===== config.mk =====
export PLATFORM = ihp-sg13g2
export DESIGN_NAME = fetch_queue
export DESIGN_NICKNAME = d
export VERILOG_FILES = /design/src/rtl/fetch_queue_pkg.sv /design/src/rtl/fetch_queue_fifo.sv /design/src/rtl/fetch_queue.sv
export SDC_FILE = /design/constraint.sdc
export NUM_CORES = 1
export LEC_CHECK = 0
export BUFFER_PORTS_ARGS = -buffer_cell sg13g2_buf_1
export CELL_PAD_IN_SITES_DETAIL_PLACEMENT = 1
export CELL_PAD_IN_SITES_GLOBAL_PLACEMENT = 1
export CORE_UTILIZATION = 45
export DETAILED_ROUTE_END_ITERATION = 7
export HOLD_SLACK_MARGIN = 0.1
export PLACE_DENSITY = 0.84
export SLEW_MARGIN = 25
export SYNTH_ARGS = -nofsm -noshare
export SYNTH_HDL_FRONTEND = slang
export SYNTH_SLANG_ARGS = --single-unit

===== constraint.sdc =====
create_clock -name i_clock -period 3.1 [get_ports i_clock]
set_clock_uncertainty 0.15 [all_clocks]
set_input_delay 0.31 -clock i_clock [delete_from_list [all_inputs] [get_ports i_clock]]
set_output_delay 0.31 -clock i_clock [all_outputs]
set_load 0.01 [all_outputs]

===== src/rtl/fetch_queue_pkg.sv =====
// fetch_queue_pkg: types shared by the instruction prefetch unit.
//   InstAddr / Inst : 32-bit instruction address and instruction word.
//   RV_NOP          : value shown on the instruction output when nothing is valid.
//   FetchQState     : prefetch FSM states.
//   FetchEntry      : one buffered {pc, inst} pair.
package fetch_queue_pkg;

  typedef logic [31:0] InstAddr;
  typedef logic [31:0] Inst;

  localparam Inst RV_NOP = 32'h0000_0013;

  typedef enum logic [1:0] {
    IDLE,
    BUSY,
    DRAIN
  } FetchQState;

  typedef struct packed {
    InstAddr pc;
    Inst     inst;
  } FetchEntry;

  function automatic InstAddr align_word(input InstAddr a);
    return {a[31:2], 2'b00};
  endfunction

endpackage


===== src/rtl/fetch_queue_fifo.sv =====
// fetch_fifo: circular buffer holding prefetched entries.
// Ports:
//   i_clock, i_reset (sync, active-low)
//   i_push / i_pushData : write one entry at the tail
//   i_pop               : advance the head (caller only pops when o_valid)
//   i_flush             : empty the buffer and zero both pointers
//   o_valid             : head entry present
//   o_headData          : head entry, read from registered storage
//   o_count             : number of stored entries (log2(DEPTH)+1 bits)
module fetch_fifo #(
  parameter int unsigned DEPTH = 4,
  parameter int unsigned WIDTH = 64
) (
  input  logic                     i_clock,
  input  logic                     i_reset,
  input  logic                     i_push,
  input  logic [WIDTH-1:0]         i_pushData,
  input  logic                     i_pop,
  input  logic                     i_flush,
  output logic                     o_valid,
  output logic [WIDTH-1:0]         o_headData,
  output logic [$clog2(DEPTH):0]   o_count
);

  localparam int unsigned PTR_W = $clog2(DEPTH);
  localparam int unsigned CNT_W = PTR_W + 1;

  logic [WIDTH-1:0] mem_q [DEPTH];
  logic [WIDTH-1:0] mem_d [DEPTH];
  logic [PTR_W-1:0] wr_ptr_q, wr_ptr_d;
  logic [PTR_W-1:0] rd_ptr_q, rd_ptr_d;
  logic [CNT_W-1:0] count_q, count_d;

  always_comb begin
    mem_d = mem_q;
    if (i_push && !i_flush) begin
      mem_d[wr_ptr_q] = i_pushData;
    end
  end

  // Pointers are log2(DEPTH) bits wide and wrap on overflow.
  always_comb begin
    if (i_flush) begin
      wr_ptr_d = '0;
      rd_ptr_d = '0;
      count_d  = '0;
    end else begin
      wr_ptr_d = wr_ptr_q + PTR_W'(i_push);
      rd_ptr_d = rd_ptr_q + PTR_W'(i_pop);
      count_d  = count_q + CNT_W'(i_push) - CNT_W'(i_pop);
    end
  end

  always_ff @(posedge i_clock) begin
    mem_q <= mem_d;
  end

  always_ff @(posedge i_clock) begin
    if (!i_reset) begin
      wr_ptr_q <= '0;
      rd_ptr_q <= '0;
      count_q  <= '0;
    end else begin
      wr_ptr_q <= wr_ptr_d;
      rd_ptr_q <= rd_ptr_d;
      count_q  <= count_d;
    end
  end

  assign o_valid    = (count_q != '0);
  assign o_headData = mem_q[rd_ptr_q];
  assign o_count    = count_q;

endmodule


===== src/rtl/fetch_queue.sv =====
// fetch_queue: instruction prefetch unit between the instruction memory bus
// and the IF stage. Issues sequential word fetches, buffers {pc, inst} in a
// fetch_fifo, delivers one instruction per cycle, and on redirect flushes the
// buffer and discards any in-flight response.
// Ports:
//   i_clock, i_reset (sync, active-low)
//   o_memReq / o_memAddr / i_memAck / i_memData : instruction memory bus
//   i_redirect / i_redirectPc : flush and restart fetch at target
//   i_stall                   : consumer not accepting this cycle
//   o_valid / o_inst / o_pc   : FIFO head (NOP / 0 when empty)
//   o_perfRedirects, o_perfEmptyCycles : only when FETCHQ_PERF_EN is defined
module fetch_queue
  import fetch_queue_pkg::*;
#(
  parameter int unsigned DEPTH    = 4,
  parameter InstAddr     RESET_PC = 32'h0
) (
  input  logic        i_clock,
  input  logic        i_reset,
  output logic        o_memReq,
  output logic [31:0] o_memAddr,
  input  logic        i_memAck,
  input  logic [31:0] i_memData,
  input  logic        i_redirect,
  input  logic [31:0] i_redirectPc,
  input  logic        i_stall,
  output logic        o_valid,
  output logic [31:0] o_inst,
  output logic [31:0] o_pc
`ifdef FETCHQ_PERF_EN
  ,
  output logic [31:0] o_perfRedirects,
  output logic [31:0] o_perfEmptyCycles
`endif
);

  localparam int unsigned CNT_W = $clog2(DEPTH) + 1;
  localparam logic [CNT_W-1:0] DEPTH_C = CNT_W'(DEPTH);

  FetchQState state_q, state_d;
  InstAddr    fetch_pc_q, fetch_pc_d;
  InstAddr    hold_addr_q, hold_addr_d;

  logic             push;
  logic             pop;
  logic             fifo_valid;
  logic [CNT_W-1:0] count;
  logic [CNT_W-1:0] count_next;
  logic             space;
  FetchEntry        push_entry;
  FetchEntry        head;
  InstAddr          redirect_tgt;

  assign redirect_tgt = align_word(i_redirectPc);

  assign push = (state_q == BUSY) && i_memAck && !i_redirect;
  assign pop  = fifo_valid && !i_stall && !i_redirect;

  // Occupancy after this edge; a redirect empties the buffer outright.
  assign count_next = i_redirect ? '0 : (count + CNT_W'(push) - CNT_W'(pop));
  assign space      = (count_next < DEPTH_C);

  assign push_entry = '{pc: fetch_pc_q, inst: i_memData};

  fetch_fifo #(
    .DEPTH(DEPTH),
    .WIDTH($bits(FetchEntry))
  ) u_fifo (
    .i_clock   (i_clock),
    .i_reset   (i_reset),
    .i_push    (push),
    .i_pushData(push_entry),
    .i_pop     (pop),
    .i_flush   (i_redirect),
    .o_valid   (fifo_valid),
    .o_headData(head),
    .o_count   (count)
  );

  // fetch_pc_q always tracks the next address to fetch (including a pending
  // redirect target); hold_addr_q keeps the abandoned request stable in DRAIN
  // until the bus acknowledges it.
  always_comb begin
    state_d     = state_q;
    fetch_pc_d  = fetch_pc_q;
    hold_addr_d = hold_addr_q;
    unique case (state_q)
      IDLE: begin
        if (i_redirect) begin
          fetch_pc_d = redirect_tgt;
          state_d    = BUSY;
        end else if (space) begin
          state_d = BUSY;
        end
      end
      BUSY: begin
        if (i_redirect) begin
          fetch_pc_d = redirect_tgt;
          if (!i_memAck) begin
            hold_addr_d = fetch_pc_q;
            state_d     = DRAIN;
          end
        end else if (i_memAck) begin
          fetch_pc_d = fetch_pc_q + 32'd4;
          if (!space) begin
            state_d = IDLE;
          end
        end
      end
      DRAIN: begin
        if (i_redirect) begin
          fetch_pc_d = redirect_tgt;
        end
        if (i_memAck) begin
          state_d = BUSY;
        end
      end
      default: state_d = IDLE;
    endcase
  end

  always_ff @(posedge i_clock) begin
    if (!i_reset) begin
      state_q     <= IDLE;
      fetch_pc_q  <= RESET_PC;
      hold_addr_q <= '0;
    end else begin
      state_q     <= state_d;
      fetch_pc_q  <= fetch_pc_d;
      hold_addr_q <= hold_addr_d;
    end
  end

  assign o_memReq  = (state_q != IDLE);
  assign o_memAddr = (state_q == DRAIN) ? hold_addr_q : fetch_pc_q;

  assign o_valid = fifo_valid;
  assign o_inst  = fifo_valid ? head.inst : RV_NOP;
  assign o_pc    = fifo_valid ? head.pc : '0;

`ifdef FETCHQ_PERF_EN
  logic [31:0] perf_redirects_q, perf_redirects_d;
  logic [31:0] perf_empty_q, perf_empty_d;

  always_comb begin
    perf_redirects_d = perf_redirects_q + 32'(i_redirect);
    perf_empty_d     = perf_empty_q + 32'(!fifo_valid);
  end

  always_ff @(posedge i_clock) begin
    if (!i_reset) begin
      perf_redirects_q <= '0;
      perf_empty_q     <= '0;
    end else begin
      perf_redirects_q <= perf_redirects_d;
      perf_empty_q     <= perf_empty_d;
    end
  end

  assign o_perfRedirects   = perf_redirects_q;
  assign o_perfEmptyCycles = perf_empty_q;
`else
  // Performance counters not built.
`endif

endmodule

===== ihp-sg13g2_excerpts/config.mk =====
# From ihp-sg13g2/config.mk (excerpt)
# The design's config.mk overrides what is set with ?=.
export DONT_USE_CELLS += \
sg13g2_lgcp_1 \
sg13g2_sighold \
sg13g2_slgcp_1 \
sg13g2_dfrbp_2
export IO_PLACER_V ?= Metal2
export IO_PLACER_H ?= Metal3
export CORE_MARGIN ?= 17.5
export PLACE_DENSITY ?= 0.65
export MIN_ROUTING_LAYER    ?= Metal2
export MAX_ROUTING_LAYER    ?= Metal5

===== ihp-sg13g2_excerpts/tech.lef =====
# From ihp-sg13g2/lef/sg13g2_tech.lef (excerpt)
LAYER Metal2
  TYPE ROUTING ;
  DIRECTION VERTICAL ;
  PITCH 0.48 ;
  WIDTH 0.20 ;
END Metal2
LAYER Metal3
  TYPE ROUTING ;
  DIRECTION HORIZONTAL ;
  PITCH 0.42 ;
  WIDTH 0.20 ;
END Metal3
LAYER Metal4
  TYPE ROUTING ;
  DIRECTION VERTICAL ;
  PITCH 0.48 ;
  WIDTH 0.20 ;
END Metal4
LAYER Metal5
  TYPE ROUTING ;
  DIRECTION HORIZONTAL ;
  PITCH 0.42 ;
  WIDTH 0.20 ;
END Metal5
# From ihp-sg13g2/lef/sg13g2_stdcell.lef (excerpt)
SITE CoreSite
  CLASS CORE ;
  SIZE 0.48 BY 3.78 ;
END CoreSite

===== ihp-sg13g2_excerpts/setRC.tcl =====
# From ihp-sg13g2/setRC.tcl (excerpt)
# Resistance in kohm and capacitance in pF, per um of wire. Final timing uses extracted values instead.
set_layer_rc -layer Metal2 -resistance 2.53519E-03 -capacitance 1.69121E-04
set_layer_rc -layer Metal3 -resistance 1.54329E-03 -capacitance 1.82832E-04
set_layer_rc -layer Metal4 -resistance 6.31424E-04 -capacitance 1.66454E-04
set_layer_rc -layer Metal5 -resistance 6.84051E-04 -capacitance 8.57431E-05
set_wire_rc -signal -resistance 2.07259E-03 -capacitance 1.73072E-04
set_wire_rc -clock -resistance 2.48603E-03 -capacitance 1.44812E-04

===== ihp-sg13g2_excerpts/cells.lib =====
/* An excerpt, not the whole library; the values are those that the flow read. It holds, for a
   selection of cell families, the type with the most instances after synthesis of the first run. It
   also covers part of the worst setup path after layout of the first run. Delay tables are given
   for some arcs of that path. Further tables are examples, with their first few index points only.
   Everything else is left out. */
/* ihp-sg13g2/lib/sg13g2_stdcell_typ_1p20V_25C.lib */
library (sg13g2_stdcell_typ_1p20V_25C) {
  delay_model : table_lookup;
  capacitive_load_unit (1,pf);
  leakage_power_unit : "1pW";
  time_unit : "1ns";
  voltage_unit : "1V";
  input_threshold_pct_fall : 50;
  input_threshold_pct_rise : 50;
  nom_temperature : 25;
  nom_voltage : 1.2;
  output_threshold_pct_fall : 50;
  output_threshold_pct_rise : 50;
  slew_lower_threshold_pct_fall : 20;
  slew_lower_threshold_pct_rise : 20;
  slew_upper_threshold_pct_fall : 80;
  slew_upper_threshold_pct_rise : 80;
  operating_conditions (sg13g2_stdcell_typ_1p20V_25C) {
    process : 1;
    temperature : 25;
    voltage : 1.2;
  }
  power_lut_template (POWER_7x7ds1) {
    variable_1 : input_transition_time;
    variable_2 : total_output_net_capacitance;
  }
  lu_table_template (TIMING_DELAY_7x7ds1) {
    variable_1 : input_net_transition;
    variable_2 : total_output_net_capacitance;
  }
  power_lut_template (passive_POWER_7x1ds1) {
    variable_1 : input_transition_time;
  }
  cell (sg13g2_buf_1) {
    area : 7.2576;
    cell_leakage_power : 110.317;
    pin (X) {
      direction : "output";
      function : "A";
      timing () {
        related_pin : "A";
        timing_sense : positive_unate;
        timing_type : combinational;
        cell_rise (TIMING_DELAY_7x7ds1) {
          index_1 ("0.0186, 0.0966, 0.174, 0.3294, 0.6408, 1.263, 2.5074");
          index_2 ("0.001, 0.0234, 0.039, 0.0648, 0.108, 0.18, 0.3");
          values ( \
            "0.0497009, 0.115315, 0.158891, 0.230819, 0.350969, 0.551218, 0.884669", \
            "0.0829743, 0.149228, 0.192875, 0.26469, 0.385024, 0.585176, 0.91895", \
            "0.103788, 0.170779, 0.214343, 0.286279, 0.406452, 0.606907, 0.940268", \
            "0.132908, 0.202704, 0.246186, 0.317797, 0.437829, 0.63809, 0.971759", \
            "0.172056, 0.249008, 0.292117, 0.363637, 0.483223, 0.683356, 1.01661", \
            "0.224761, 0.315172, 0.358203, 0.429152, 0.5489, 0.747993, 1.08054", \
            "0.295565, 0.406667, 0.45348, 0.525325, 0.64542, 0.845755, 1.1786" \
          );
        }
      }
    }
    pin (A) {
      direction : "input";
      capacitance : 0.00226339;
      rise_capacitance : 0.00229273;
      fall_capacitance : 0.00223405;
    }
  }
  cell (sg13g2_dfrbpq_1) {
    area : 48.9888;
    cell_leakage_power : 510.516;
    pin (Q) {
      direction : "output";
      function : "IQ";
    }
    pin (CLK) {
      direction : "input";
      capacitance : 0.00276968;
      rise_capacitance : 0.00296935;
      fall_capacitance : 0.00253673;
      internal_power () {
        rise_power (passive_POWER_7x1ds1) {
          index_1 ("0.0186, 0.0966");
          values ( \
            "0.0110468, 0.0106605" \
          );
        }
      }
    }
    pin (D) {
      direction : "input";
      capacitance : 0.00141962;
      rise_capacitance : 0.00140953;
      fall_capacitance : 0.00142972;
    }
    pin (RESET_B) {
      direction : "input";
      capacitance : 0.00508666;
      rise_capacitance : 0.00509659;
      fall_capacitance : 0.00507838;
    }
    ff (IQ,IQN) {
      clear : "RESET_B'";
      clocked_on : "CLK";
      next_state : "D";
    }
  }
  cell (sg13g2_mux2_1) {
    area : 18.144;
    cell_leakage_power : 246.339;
    pin (X) {
      direction : "output";
      function : "(!S*A0)+(S*A1)";
      internal_power () {
        related_pin : "S";
        rise_power (POWER_7x7ds1) {
          index_1 ("0.0186, 0.0966, 0.174");
          index_2 ("0.001, 0.0234");
          values ( \
            "0.00907677, 0.00945737", \
            "0.00898543, 0.00934673", \
            "0.00895423, 0.00924473" \
          );
        }
      }
    }
    pin (A0) {
      direction : "input";
      capacitance : 0.00278055;
      rise_capacitance : 0.00282301;
      fall_capacitance : 0.00273808;
    }
    pin (A1) {
      direction : "input";
      capacitance : 0.00288461;
      rise_capacitance : 0.0029269;
      fall_capacitance : 0.00284232;
    }
    pin (S) {
      direction : "input";
      capacitance : 0.00505031;
      rise_capacitance : 0.00509659;
      fall_capacitance : 0.00500403;
    }
  }
  cell (sg13g2_nor2b_1) {
    area : 9.072;
    cell_leakage_power : 130.258;
    pin (Y) {
      direction : "output";
      function : "!(A+!B_N)";
    }
    pin (A) {
      direction : "input";
      capacitance : 0.00292348;
      rise_capacitance : 0.00299738;
      fall_capacitance : 0.00284958;
    }
    pin (B_N) {
      direction : "input";
      capacitance : 0.00226593;
      rise_capacitance : 0.00229613;
      fall_capacitance : 0.00223574;
    }
  }
  cell (sg13g2_nor3_1) {
    area : 9.072;
    pin (Y) {
      direction : "output";
      function : "!(A+B+C)";
      timing () {
        related_pin : "A";
        timing_sense : negative_unate;
        timing_type : combinational;
        cell_rise (TIMING_DELAY_7x7ds1) {
          index_1 ("0.0186, 0.0966, 0.174, 0.3294, 0.6408, 1.263, 2.5074");
          index_2 ("0.001, 0.0234, 0.039, 0.0648, 0.108, 0.18, 0.3");
          values ( \
            "0.0767666, 0.275602, 0.412142, 0.637529, 1.01487, 1.64369, 2.69153", \
            "0.10234, 0.302984, 0.439952, 0.666129, 1.04405, 1.67329, 2.72087", \
            "0.117871, 0.324683, 0.461865, 0.68812, 1.06613, 1.6956, 2.74491", \
            "0.138629, 0.36402, 0.503558, 0.730314, 1.10864, 1.73853, 2.78774", \
            "0.162883, 0.429912, 0.579687, 0.813857, 1.19485, 1.82446, 2.87327", \
            "0.189889, 0.530382, 0.701577, 0.958264, 1.3575, 1.99605, 3.04455", \
            "0.23146, 0.67351, 0.885641, 1.18532, 1.63072, 2.31122, 3.38852" \
          );
        }
      }
    }
    pin (A) {
      direction : "input";
      capacitance : 0.00301098;
      rise_capacitance : 0.00297013;
      fall_capacitance : 0.00305182;
    }
    pin (B) {
      direction : "input";
      capacitance : 0.00302226;
      rise_capacitance : 0.00301265;
      fall_capacitance : 0.00303188;
    }
    pin (C) {
      direction : "input";
      capacitance : 0.00289876;
      rise_capacitance : 0.00297618;
      fall_capacitance : 0.00282134;
    }
  }
  cell (sg13g2_o21ai_1) {
    area : 9.072;
    cell_leakage_power : 126.64;
    pin (Y) {
      direction : "output";
      function : "!((A1+A2)*B1)";
    }
    pin (A1) {
      direction : "input";
      capacitance : 0.00337155;
      rise_capacitance : 0.00346418;
      fall_capacitance : 0.00327892;
    }
    pin (A2) {
      direction : "input";
      capacitance : 0.0033406;
      rise_capacitance : 0.00352754;
      fall_capacitance : 0.00315366;
    }
    pin (B1) {
      direction : "input";
      capacitance : 0.00320963;
      rise_capacitance : 0.00329962;
      fall_capacitance : 0.00311964;
    }
  }
}

== After elaboration in Yosys (flattened, before gate mapping) ==
Cells that the tools add are included.

* Shift operators: 0
* Bitwise gates (word level): 4
* Reductions and logical operators: 17
* Equal/unequal tests: 8
* Mux-type cells: 22
* Order comparisons: 4
* Div/mod/pow operators: 0
* Add/subtract/negate cells: 5
* $mul: 0

{| class="wikitable"
|+ Operators by type and width
! kind !! number
|-
| bitwise mux 256 bit || 1
|-
| two-way mux 32 bit || 6
|-
| two-way mux 64 bit || 3
|-
| binary-select mux 64 bit (select 2 bit) || 1
|-
| demux 64 bit (select 2 bit) || 1
|-
| case mux 32 bit (2 select lines) || 1
|-
| adder 32 x 3 -> 32 bit (second input constant) || 1
|-
| two-way mux 2 bit || 7
|-
| != test 3 bit (second input constant) || 4
|-
| >= comparator 3 bit (second input constant) || 2
|-
| logical AND 1 bit || 6
|-
| inverter 2 -> 3 bit || 2
|-
| case mux 2 bit (3 select lines) || 1
|-
| AND reduction 3 bit || 2
|-
| AND reduction 5 bit || 1
|-
| adder 2 x 1 -> 2 bit || 2
|-
| nonzero test 2 bit || 2
|-
| OR reduction 2 bit || 2
|-
| adder 3 x 1 -> 3 bit || 1
|-
| less-than comparator 3 x 1 -> 1 bit (second input constant) || 1
|-
| less-than comparator 3 bit (second input constant) || 1
|-
| two-way mux 3 bit || 1
|-
| nonzero test 3 bit || 1
|-
| subtractor 3 x 1 -> 3 bit || 1
|-
| other kinds (7) || 9
|}

* Input bits: 69
* Memories: 0
* Bits in registers: 329
* Output and inout bits: 98
* Bits in read-only memories: 0
* Latch bits: 0
* Bits in writable memories: 0

== Longest topological paths before layout ==
Gate-level depths: netlist of the first run.

* Depth in word-level cells: 11
* Mapped depth: 10

== By module ==
A second synthesis of the first run with hierarchy kept.

* Cells, all modules: 1236
* Area, all modules: 30062.6 µm²

{| class="wikitable"
|+ Modules (own cells, without submodules)
! module !! cells an instance !! times used !! seq. area each (µm²) !! area each (µm²)
|-
| fetch_fifo || 666 || 1 || 12884.1 || 21974.2
|-
| fetch_queue || 570 || 1 || 3037.3 || 8088.4
|}

== Worst setup path before layout of the first run ==
OpenSTA, ideal clock, no wires.

* Kind: reg-to-output
* From: register u_fifo.rd_ptr_q[0]
* To: output o_inst[10]
* Slack: 1.493 ns
* Data required time: 2.640 ns
* Arrival time: 1.147 ns
* Cell stages (with the launch flop): 5
* Path buffers: 2
* Path through: dfrbpq_1 buf_1 buf_1 mux4_1 nor2b_1

* Longest elaborated chain between the ends: 5

{| class="wikitable"
|+ Ends and longest elaborated chain
! what !! RTL line !! RTL
|-
| start, declared || fetch_queue_fifo.sv:31 || <nowiki>logic [PTR_W-1:0] rd_ptr_q, rd_ptr_d;</nowiki>
|-
| start signal, assigned || fetch_queue_fifo.sv:65 || <nowiki>rd_ptr_q <= rd_ptr_d;</nowiki>
|-
| inverter 2 -> 3 bit (implied by the code) || fetch_queue_fifo.sv:71 || <nowiki>assign o_headData = mem_q[rd_ptr_q];</nowiki>
|-
| binary-select mux 64 bit (select 2 bit) || fetch_queue_fifo.sv:71 ||
|-
| two-way mux 64 bit (implied by the code) (2 in a row) || fetch_queue_fifo.sv:71 ||
|-
| two-way mux 32 bit || fetch_queue.sv:138 || <nowiki>assign o_inst = fifo_valid ? head.inst : RV_NOP;</nowiki>
|-
| end, declared || fetch_queue.sv:28 || <nowiki>output logic [31:0] o_inst,</nowiki>
|}

Every way passes these cells. The select of a mux whose other input is x is not followed.

== Worst setup path in the final report of the first run ==
* From: register u_fifo.count_q[0], in the netlist u_fifo.o_count[0]
* To: output o_inst[7]

* Longest elaborated chain between the ends: 2

{| class="wikitable"
|+ Ends and longest elaborated chain
! what !! RTL line !! RTL
|-
| start, declared || fetch_queue_fifo.sv:32 || <nowiki>logic [CNT_W-1:0] count_q, count_d;</nowiki>
|-
| start signal, assigned || fetch_queue_fifo.sv:66 || <nowiki>count_q <= count_d;</nowiki>
|-
| nonzero test 3 bit || fetch_queue_fifo.sv:70 || <nowiki>assign o_valid = (count_q != '0);</nowiki>
|-
| two-way mux 32 bit || fetch_queue.sv:138 ||
|}

Every way passes these cells.

== The excerpt's cells in the synthesized netlist of the first run ==
{| class="wikitable"
|+ Instances and area
! library cell !! number !! area (µm²)
|-
| dfrbpq_1 || 317 || 15529.4
|-
| mux2_1 || 289 || 5243.6
|-
| buf_1 || 82 || 595.1
|-
| nor2b_1 || 64 || 580.6
|-
| o21ai_1 || 54 || 489.9
|-
| nor3_1 || 12 || 108.9
|-
| types not in the excerpt (29) || 400 || 5589.8
|-
| total || 1218 || 28137.3
|}

== Cell delays on the worst setup path of the routed design of the first run ==
Loads are pin plus wire capacitance. Wire resistance can move a delay away from a plain table lookup.

* Kind: reg-to-output
* Clock arrival at the launching flip-flop: 0.3024 ns

{| class="wikitable"
|+ Arcs
! library cell !! arc !! edges !! input wire delay (ns) !! input transition (ns) !! output load (pF) !! arc delay (ns)
|-
| dfrbpq_1 || CLK->Q || rise->fall || 0.0000 || 0.0255 || 0.0343 || 0.2362
|-
| nor3_1 || A->Y || fall->rise || 0.0009 || 0.1106 || 0.0704 || 0.7178
|-
| buf_8 || A->X || rise->rise || 0.0007 || 0.8849 || 0.0523 || 0.2552
|-
| buf_1 || A->X || rise->rise || 0.0023 || 0.0680 || 0.0364 || 0.1730
|-
| nor2b_1 || A->Y || rise->fall || 0.0002 || 0.1537 || 0.0088 || 0.0841
|-
| buf_1 || A->X || fall->fall || 0.0001 || 0.0579 || 0.0210 || 0.1189
|}

* Arrival time: 1.8923 ns
* Data required time: 2.6400 ns
* Slack: 0.7477 ns

==> out/results.ini, run 1 <==
[setup_path]
cp_data_arrival_time_ns=1.89
critPathKind=reg -> out
crit_slowest_cell=nor3_1
cp_max_fo=8
worstPathCellList=nor3_1, buf_8, buf_1, nor2b_1, buf_1
cp_common_cell=buf_1
startpoint_type=flop
cp.required_ns=2.64
cpPeakStageDelay_ns=0.72
r2r_slack_ns=0.97
endpoint_kind=output pin

[cts]
worstSkewPairLatency_ns=0.31
cts_buffers=49
cts_buffer_depth=3
cts_tree=done
cts_setup_buffers=0
cts_root_buffer=buf_8
clock-sinks=317
clk_pin_slew_ns=0.03
h-tree-depth=3

[run_status]
status=finished, final reports clean

[sta]
post-route-period-util=0.759
period_minus_slack_ns=2.35
finalSetupViolCount=0
fmax_ghz=0.425
grt_setup_unrepaired=no
drv_fanout=0
worstMarginPinSlew_ns=0.885
finalHoldViolCount=0
fin_setup_tns_ns=0
finalMaxSlewViolations=0
relSlewSlack=0.647

[logic_synthesis]
yosysTopAreaCell=dfrbpq_1
synth_cell_types=35
synth_top_area_share=0.552
synth_area_per_cell_um2=23.1
ys_top_cells_by_area=dfrbpq_1 (55%), mux2_1 (19%), mux4_1 (8.4%), buf_1 (2.1%), nor2b_1 (2.1%)
synth_seq_area_share=0.552
syn_inst=1218
syn-cell-area_um2=28100
synth_ff_type=dfrbpq_1
synth_seq_cells=317
yosys_warnings=1

[placed_design]
port_buffers=160
place.gp.congestion=0.508
placed_cells=1715
dp_hpwl_um=43500

[floorplanning]
die_y_um=285
die_w_um=285
design.core.area_um2=61300
taps=0
io_pins=167
rows=65
initial_core_util=0.459
die_area_um2=81300

[power]
powerDensity_nw_per_um2=297
p_leak_nw=1730
peakVddDrop_v=0.00370

[global_routing]
grtUsageTotal=0.0939
grt_pass1_wl_um=89300
grt_max_degree=9
grt_pass1_vias=11800
antenna_found_initial=0
grt.overflow.total=0

[route]
dr.pass1.iters=4
drt_iter0_markers=411
ant_nets=0
wire_per_inst_um=32.3
drt_wl_total_um=58300
via_count=10600
vias_per_cell=5.86
dr_wl_metal4_um=811
drc=0
wl_metal3_um=25000
wirelength_metal2_um=32500

[run]
max_cap_viol_count=0

[final_layout]
final_nets=1879
drive_gt1_frac=0.0354
final_cell_mix=dfrbpq_1 (317), tiehi (317), buf_1 (294)
area_growth_pct=22.3
finalNonFillerCells=1809
antennaDiodeCount=0

[hold_path]
hp-class=in -> reg

==> registers in the layout, indices dropped and copies added, names as in the netlist <==
register         flops
u_fifo.mem_q       248
fetch_pc_q          30
hold_addr_q         30
u_fifo.o_count       3
state_q              2
u_fifo.rd_ptr_q      2
u_fifo.wr_ptr_q      2
==> final cells by class <==
class / instances / area (um^2)
tie cells: 321 / 2330
multi-input cells: 759 / 11400
inverters: 13 / 70.8
flip-flops and latches: 317 / 15500
fillers: 3665 / 26900
clock buffers: 50 / 2050
repair buffers: 349 / 3000
==> per-stage QoR <==
stage	hold WS [ns]	util	worst slack, ns	power, mW	area, um^2
2_1_floorplan	0.112	-	1.49	6.70	30500
3_3_place_gp	0.121	0.516	0.936	6.89	31600
3_5_place_dp	0.131	0.516	0.933	6.93	31600
4_1_cts	0.106	0.561	0.675	10.2	34400
5_1_grt	0.106	0.561	0.525	10.5	34400
6_report	0.132	0.561	0.748	10.2	34400
==> critical path, delay by kind of cell (launching register included) <==
kind / cells / cell delay (ns)
flip-flops: 1 / 0.24
buffers and inverters: 3 / 0.55
AND/OR/NAND/NOR: 2 / 0.80
==> cells by family (layout without fill, tap and decap cells) <==
kind of cell,after synthesis,after routing,synth area share
other cells,2,321,0.000516
buf+inv,140,412,0.0413
mux,351,351,0.270
flops,317,317,0.552
simple gates,289,289,0.0931
xor+xnor,5,5,0.00258
compound gates,114,114,0.0403
==> synthesized netlist by cell type, types with 12 or more instances <==
cell type / number
nor3_1: 12
nand4_1: 12
buf_1: 82
a21oi_1: 31
and2_1: 33
nand3_1: 26
mux4_1: 62
nor2_1: 51
and3_1: 12
o21ai_1: 54
buf_2: 38
dfrbpq_1: 317
nand2_1: 43
nor2b_1: 64
inv_1: 13
mux2_1: 289
==> layer usage <==
layer / track usage / vias up / part of all wire
Metal4: 0.000317 / 0 / 0.014
Metal2: 0.240 / 4958 / 0.56
Metal1: - / 5528 / -
Metal5: 0 / - / 0
Metal3: 0.145 / 120 / 0.43
==> power breakdown <==
| group | total, mW | switching, mW | internal [mW] |
|---|---|---|---|
| Sequential | 6.10 | 0.133 | 5.97 |
| Combinational | 0.835 | 0.351 | 0.485 |
| Clock | 3.28 | 1.17 | 2.11 |
==> timing repair <==
| action | CTS | global route |
|---|---|---|
| resized for setup | 0 | 0 |
| hold buffers | 44 | 0 |
| endpoints found under the hold margin | 129 | 0 |
==> worst paths after layout <==
path,startpoint,to,cells after the start
setup / recovery,u_fifo.o_count[0]$_SDFF_PP0_,o_inst[7],5
hold / removal,i_memData[19],u_fifo.mem_q[147]$_DFFE_PP_,2
setup reg to reg,state_q[0]$_SDFFE_PN0P_,u_fifo.mem_q[211]$_DFFE_PP_,8
hold reg to reg,u_fifo.mem_q[44]$_DFFE_PP_,u_fifo.mem_q[44]$_DFFE_PP_,2
(Power assumes the default switching activity.)
==> inputs of run 2 (changes only) <==
PLACE_DENSITY = 0.87   (was 0.84)
clock period = 1.9 ns   (was 3.1 ns; I/O delays follow)
==> out/results.ini, run 2 (synthesis gave the netlist of run 1 again) <==
[setup_path]
endpoint_kind=flop
startpoint_type=flop
cp_data_arrival_time_ns=1.88  ; about the same
cp_common_cell=nor3_1
cpPeakStageDelay_ns=0.40  ; -0.32 ns
worstSetupStartpoint=fetch_pc_q[3]$_SDFFE_PN0P_
critPathKind=reg -> reg
cp.required_ns=1.93  ; -0.71 ns
cp_max_fo=7  ; -1
worstPathCellList=nand4_1, buf_1, nor3_1, nand3_1, mux2_1, nor3_1
r2r_start=fetch_pc_q[3]$_SDFFE_PN0P_
critPathBufInv=1  ; -2
crit_family=simple AND/OR/NAND/NOR gates
crit_slowest_cell=nor3_1

[final_layout]
drive_gt1_frac=0.0580  ; +0.0226
regMostFlops=u_fifo.mem_q
final_nets=1916  ; +2.0%
largest_registers=u_fifo.mem_q: 248 flops, fetch_pc_q: 30 flops, hold_addr_q: 30 flops
nFillCells=3679  ; +0.38%
regArea_um2=15500  ; about the same
final_cell_mix=tiehi (317), dfrbpq_1 (316), mux2_1 (289)
antennaDiodeCount=0  ; unchanged
layout_commonest_cell=tiehi
area_growth_pct=24.4
multi_input_area_um2=11400  ; about the same
largest_reg_flops=248  ; unchanged

[global_routing]
grtUsageTotal=0.0985  ; +0.00454
antenna_found_initial=0  ; unchanged
grt_util_metal4=0.00100  ; +0.000686
metal2_usage=0.255  ; +0.0150
grt_pass1_vias=12100  ; +2.1%
grt_pass1_wl_um=93100  ; +4.3%
grt_use_metal3=0.148  ; +0.00372
grt-busiest-layer=Metal2
grt_max_degree=9  ; unchanged
grt.overflow.total=0  ; unchanged

[cts]
cts_tree=done
cts_buffers=49  ; unchanged
worstSkewPairLatency_ns=0.32  ; about the same
clk_pin_slew_ns=0.03  ; about the same
clock-sinks=317  ; unchanged
h-tree-depth=3  ; unchanged
cts_buffer_depth=3  ; unchanged
cts_root_buffer=buf_8

[sta]
setup_slack_ns=0.0518  ; -0.696 ns
finalSetupViolCount=0  ; unchanged
fin_setup_tns_ns=0  ; unchanged
finalHoldViolCount=0  ; unchanged
grt_setup_unrepaired=yes
post-route-period-util=0.973
relSlewSlack=0.808  ; +0.161
drv_fanout=0  ; unchanged
period_minus_slack_ns=1.85
finalMaxSlewViolations=0  ; unchanged
fin_hold_ws_ns=0.115  ; -0.0168 ns
worstMarginPinSlew_ns=0.482  ; -0.403 ns
fmax_ghz=0.541

[floorplanning]
die_w_um=285  ; unchanged
io_pins=167  ; unchanged
die_area_um2=81300  ; unchanged
taps=0  ; unchanged
rows=65  ; unchanged
initial_core_util=0.459  ; unchanged
design.core.area_um2=61300  ; unchanged
die_y_um=285  ; unchanged

[route]
dr.pass1.iters=4  ; unchanged
drt_wl_total_um=61500  ; +5.4%
wire_per_inst_um=33.3  ; +3.3%
vias_per_cell=5.95  ; +1.5%
ant_nets=0  ; unchanged
wl_metal3_um=25800  ; +3.0%
wirelength_metal2_um=34200  ; +5.0%
via_count=11000  ; +3.6%
dr_wl_metal4_um=1590  ; +96%
drt_iter0_markers=638  ; +55%
drc=0  ; unchanged

[power]
p_clk_frac=0.322  ; about the same
powerDensity_nw_per_um2=479  ; +61%
p_sw_frac=0.166  ; +0.00381
p_leak_nw=1700  ; -2.0%
pwr-share-comb=0.084  ; +0.002
p_int_mw=14.0  ; +63%
peakVddDrop_v=0.00600  ; +62%
switchingPower_mw=2.78  ; +68%
p_seq_frac=0.594  ; -0.003

[placed_design]
dp_hpwl_um=44400  ; +2.1%
place.gp.congestion=0.508  ; about the same
pre_cts_ws_ns=0.0793  ; -0.854 ns
port_buffers=160  ; unchanged

[hold_path]
hp-class=in -> reg
hold_path.startpoint=i_redirectPc[31]

[run_status]
status=finished, final reports clean

[run]
max_cap_viol_count=0  ; unchanged

## run 2: through the flow
stage,instances,power [mW],util,instance area (um^2)
final,1846,16.8,0.571,35000
after global placement,1734,11.2,0.520,31900
after CTS,1845,16.8,0.570,34900
after global routing,1846,17.2,0.571,35000
after detailed placement,1734,11.3,0.520,31900
after floorplan,1537,10.9,-,30500
## run 2: area by class of cell
cell class	instances	share of cell area
Multi-Input combinational cell	759	0.327
Sequential cell	317	0.444
Tie cell	321	0.0666
Timing Repair Buffer	386	0.102
Clock buffer	50	0.0586
Inverter	13	0.00202
## run 2: path summary, 6_finish.rpt
check / endpoint / slack, ns / cells past startpoint
setup / recovery: fetch_pc_q[13]$_SDFFE_PN0P_ / 0.05 / 6
hold / removal: fetch_pc_q[31]$_SDFFE_PN0P_ / 0.11 / 4
setup reg to reg: fetch_pc_q[13]$_SDFFE_PN0P_ / 0.05 / 6
hold reg to reg: u_fifo.mem_q[108]$_DFFE_PP_ / 0.14 / 2
## run 2: routing by layer
metal,up-vias,part of all wire
Metal4,2,0.026
Metal1,5608,-
Metal5,-,0.000016
Metal3,235,0.42
Metal2,5141,0.56
## run 2: worst register-to-register path, delay by kind of cell, from the launching register on
kind	cells	stage delay [ns]
buffers and inverters	1	0.15
muxes	1	0.17
DFF	1	0.27
and+or+nand+nor	4	1.00
## run 2: timing repair
action	in CTS	in global routing
pin swaps	0	1
gates cloned	0	0
endpoints found under the hold margin	156	0
setup endpoints to repair	2	28
resized for setup	1	11
hold buffers	61	0
setup buffers	0	1
## run 2: power by group through the flow
stage                     sequential [mW]  clock, mW  combinational [mW]
after CTS                            9.95       5.43                1.38
final                                9.96       5.41                1.40
after global routing                 9.99       5.68                1.53
after detailed placement             10.0          0                1.28
after global placement               9.99          0                1.24
after floorplan                      9.92          0                1.01
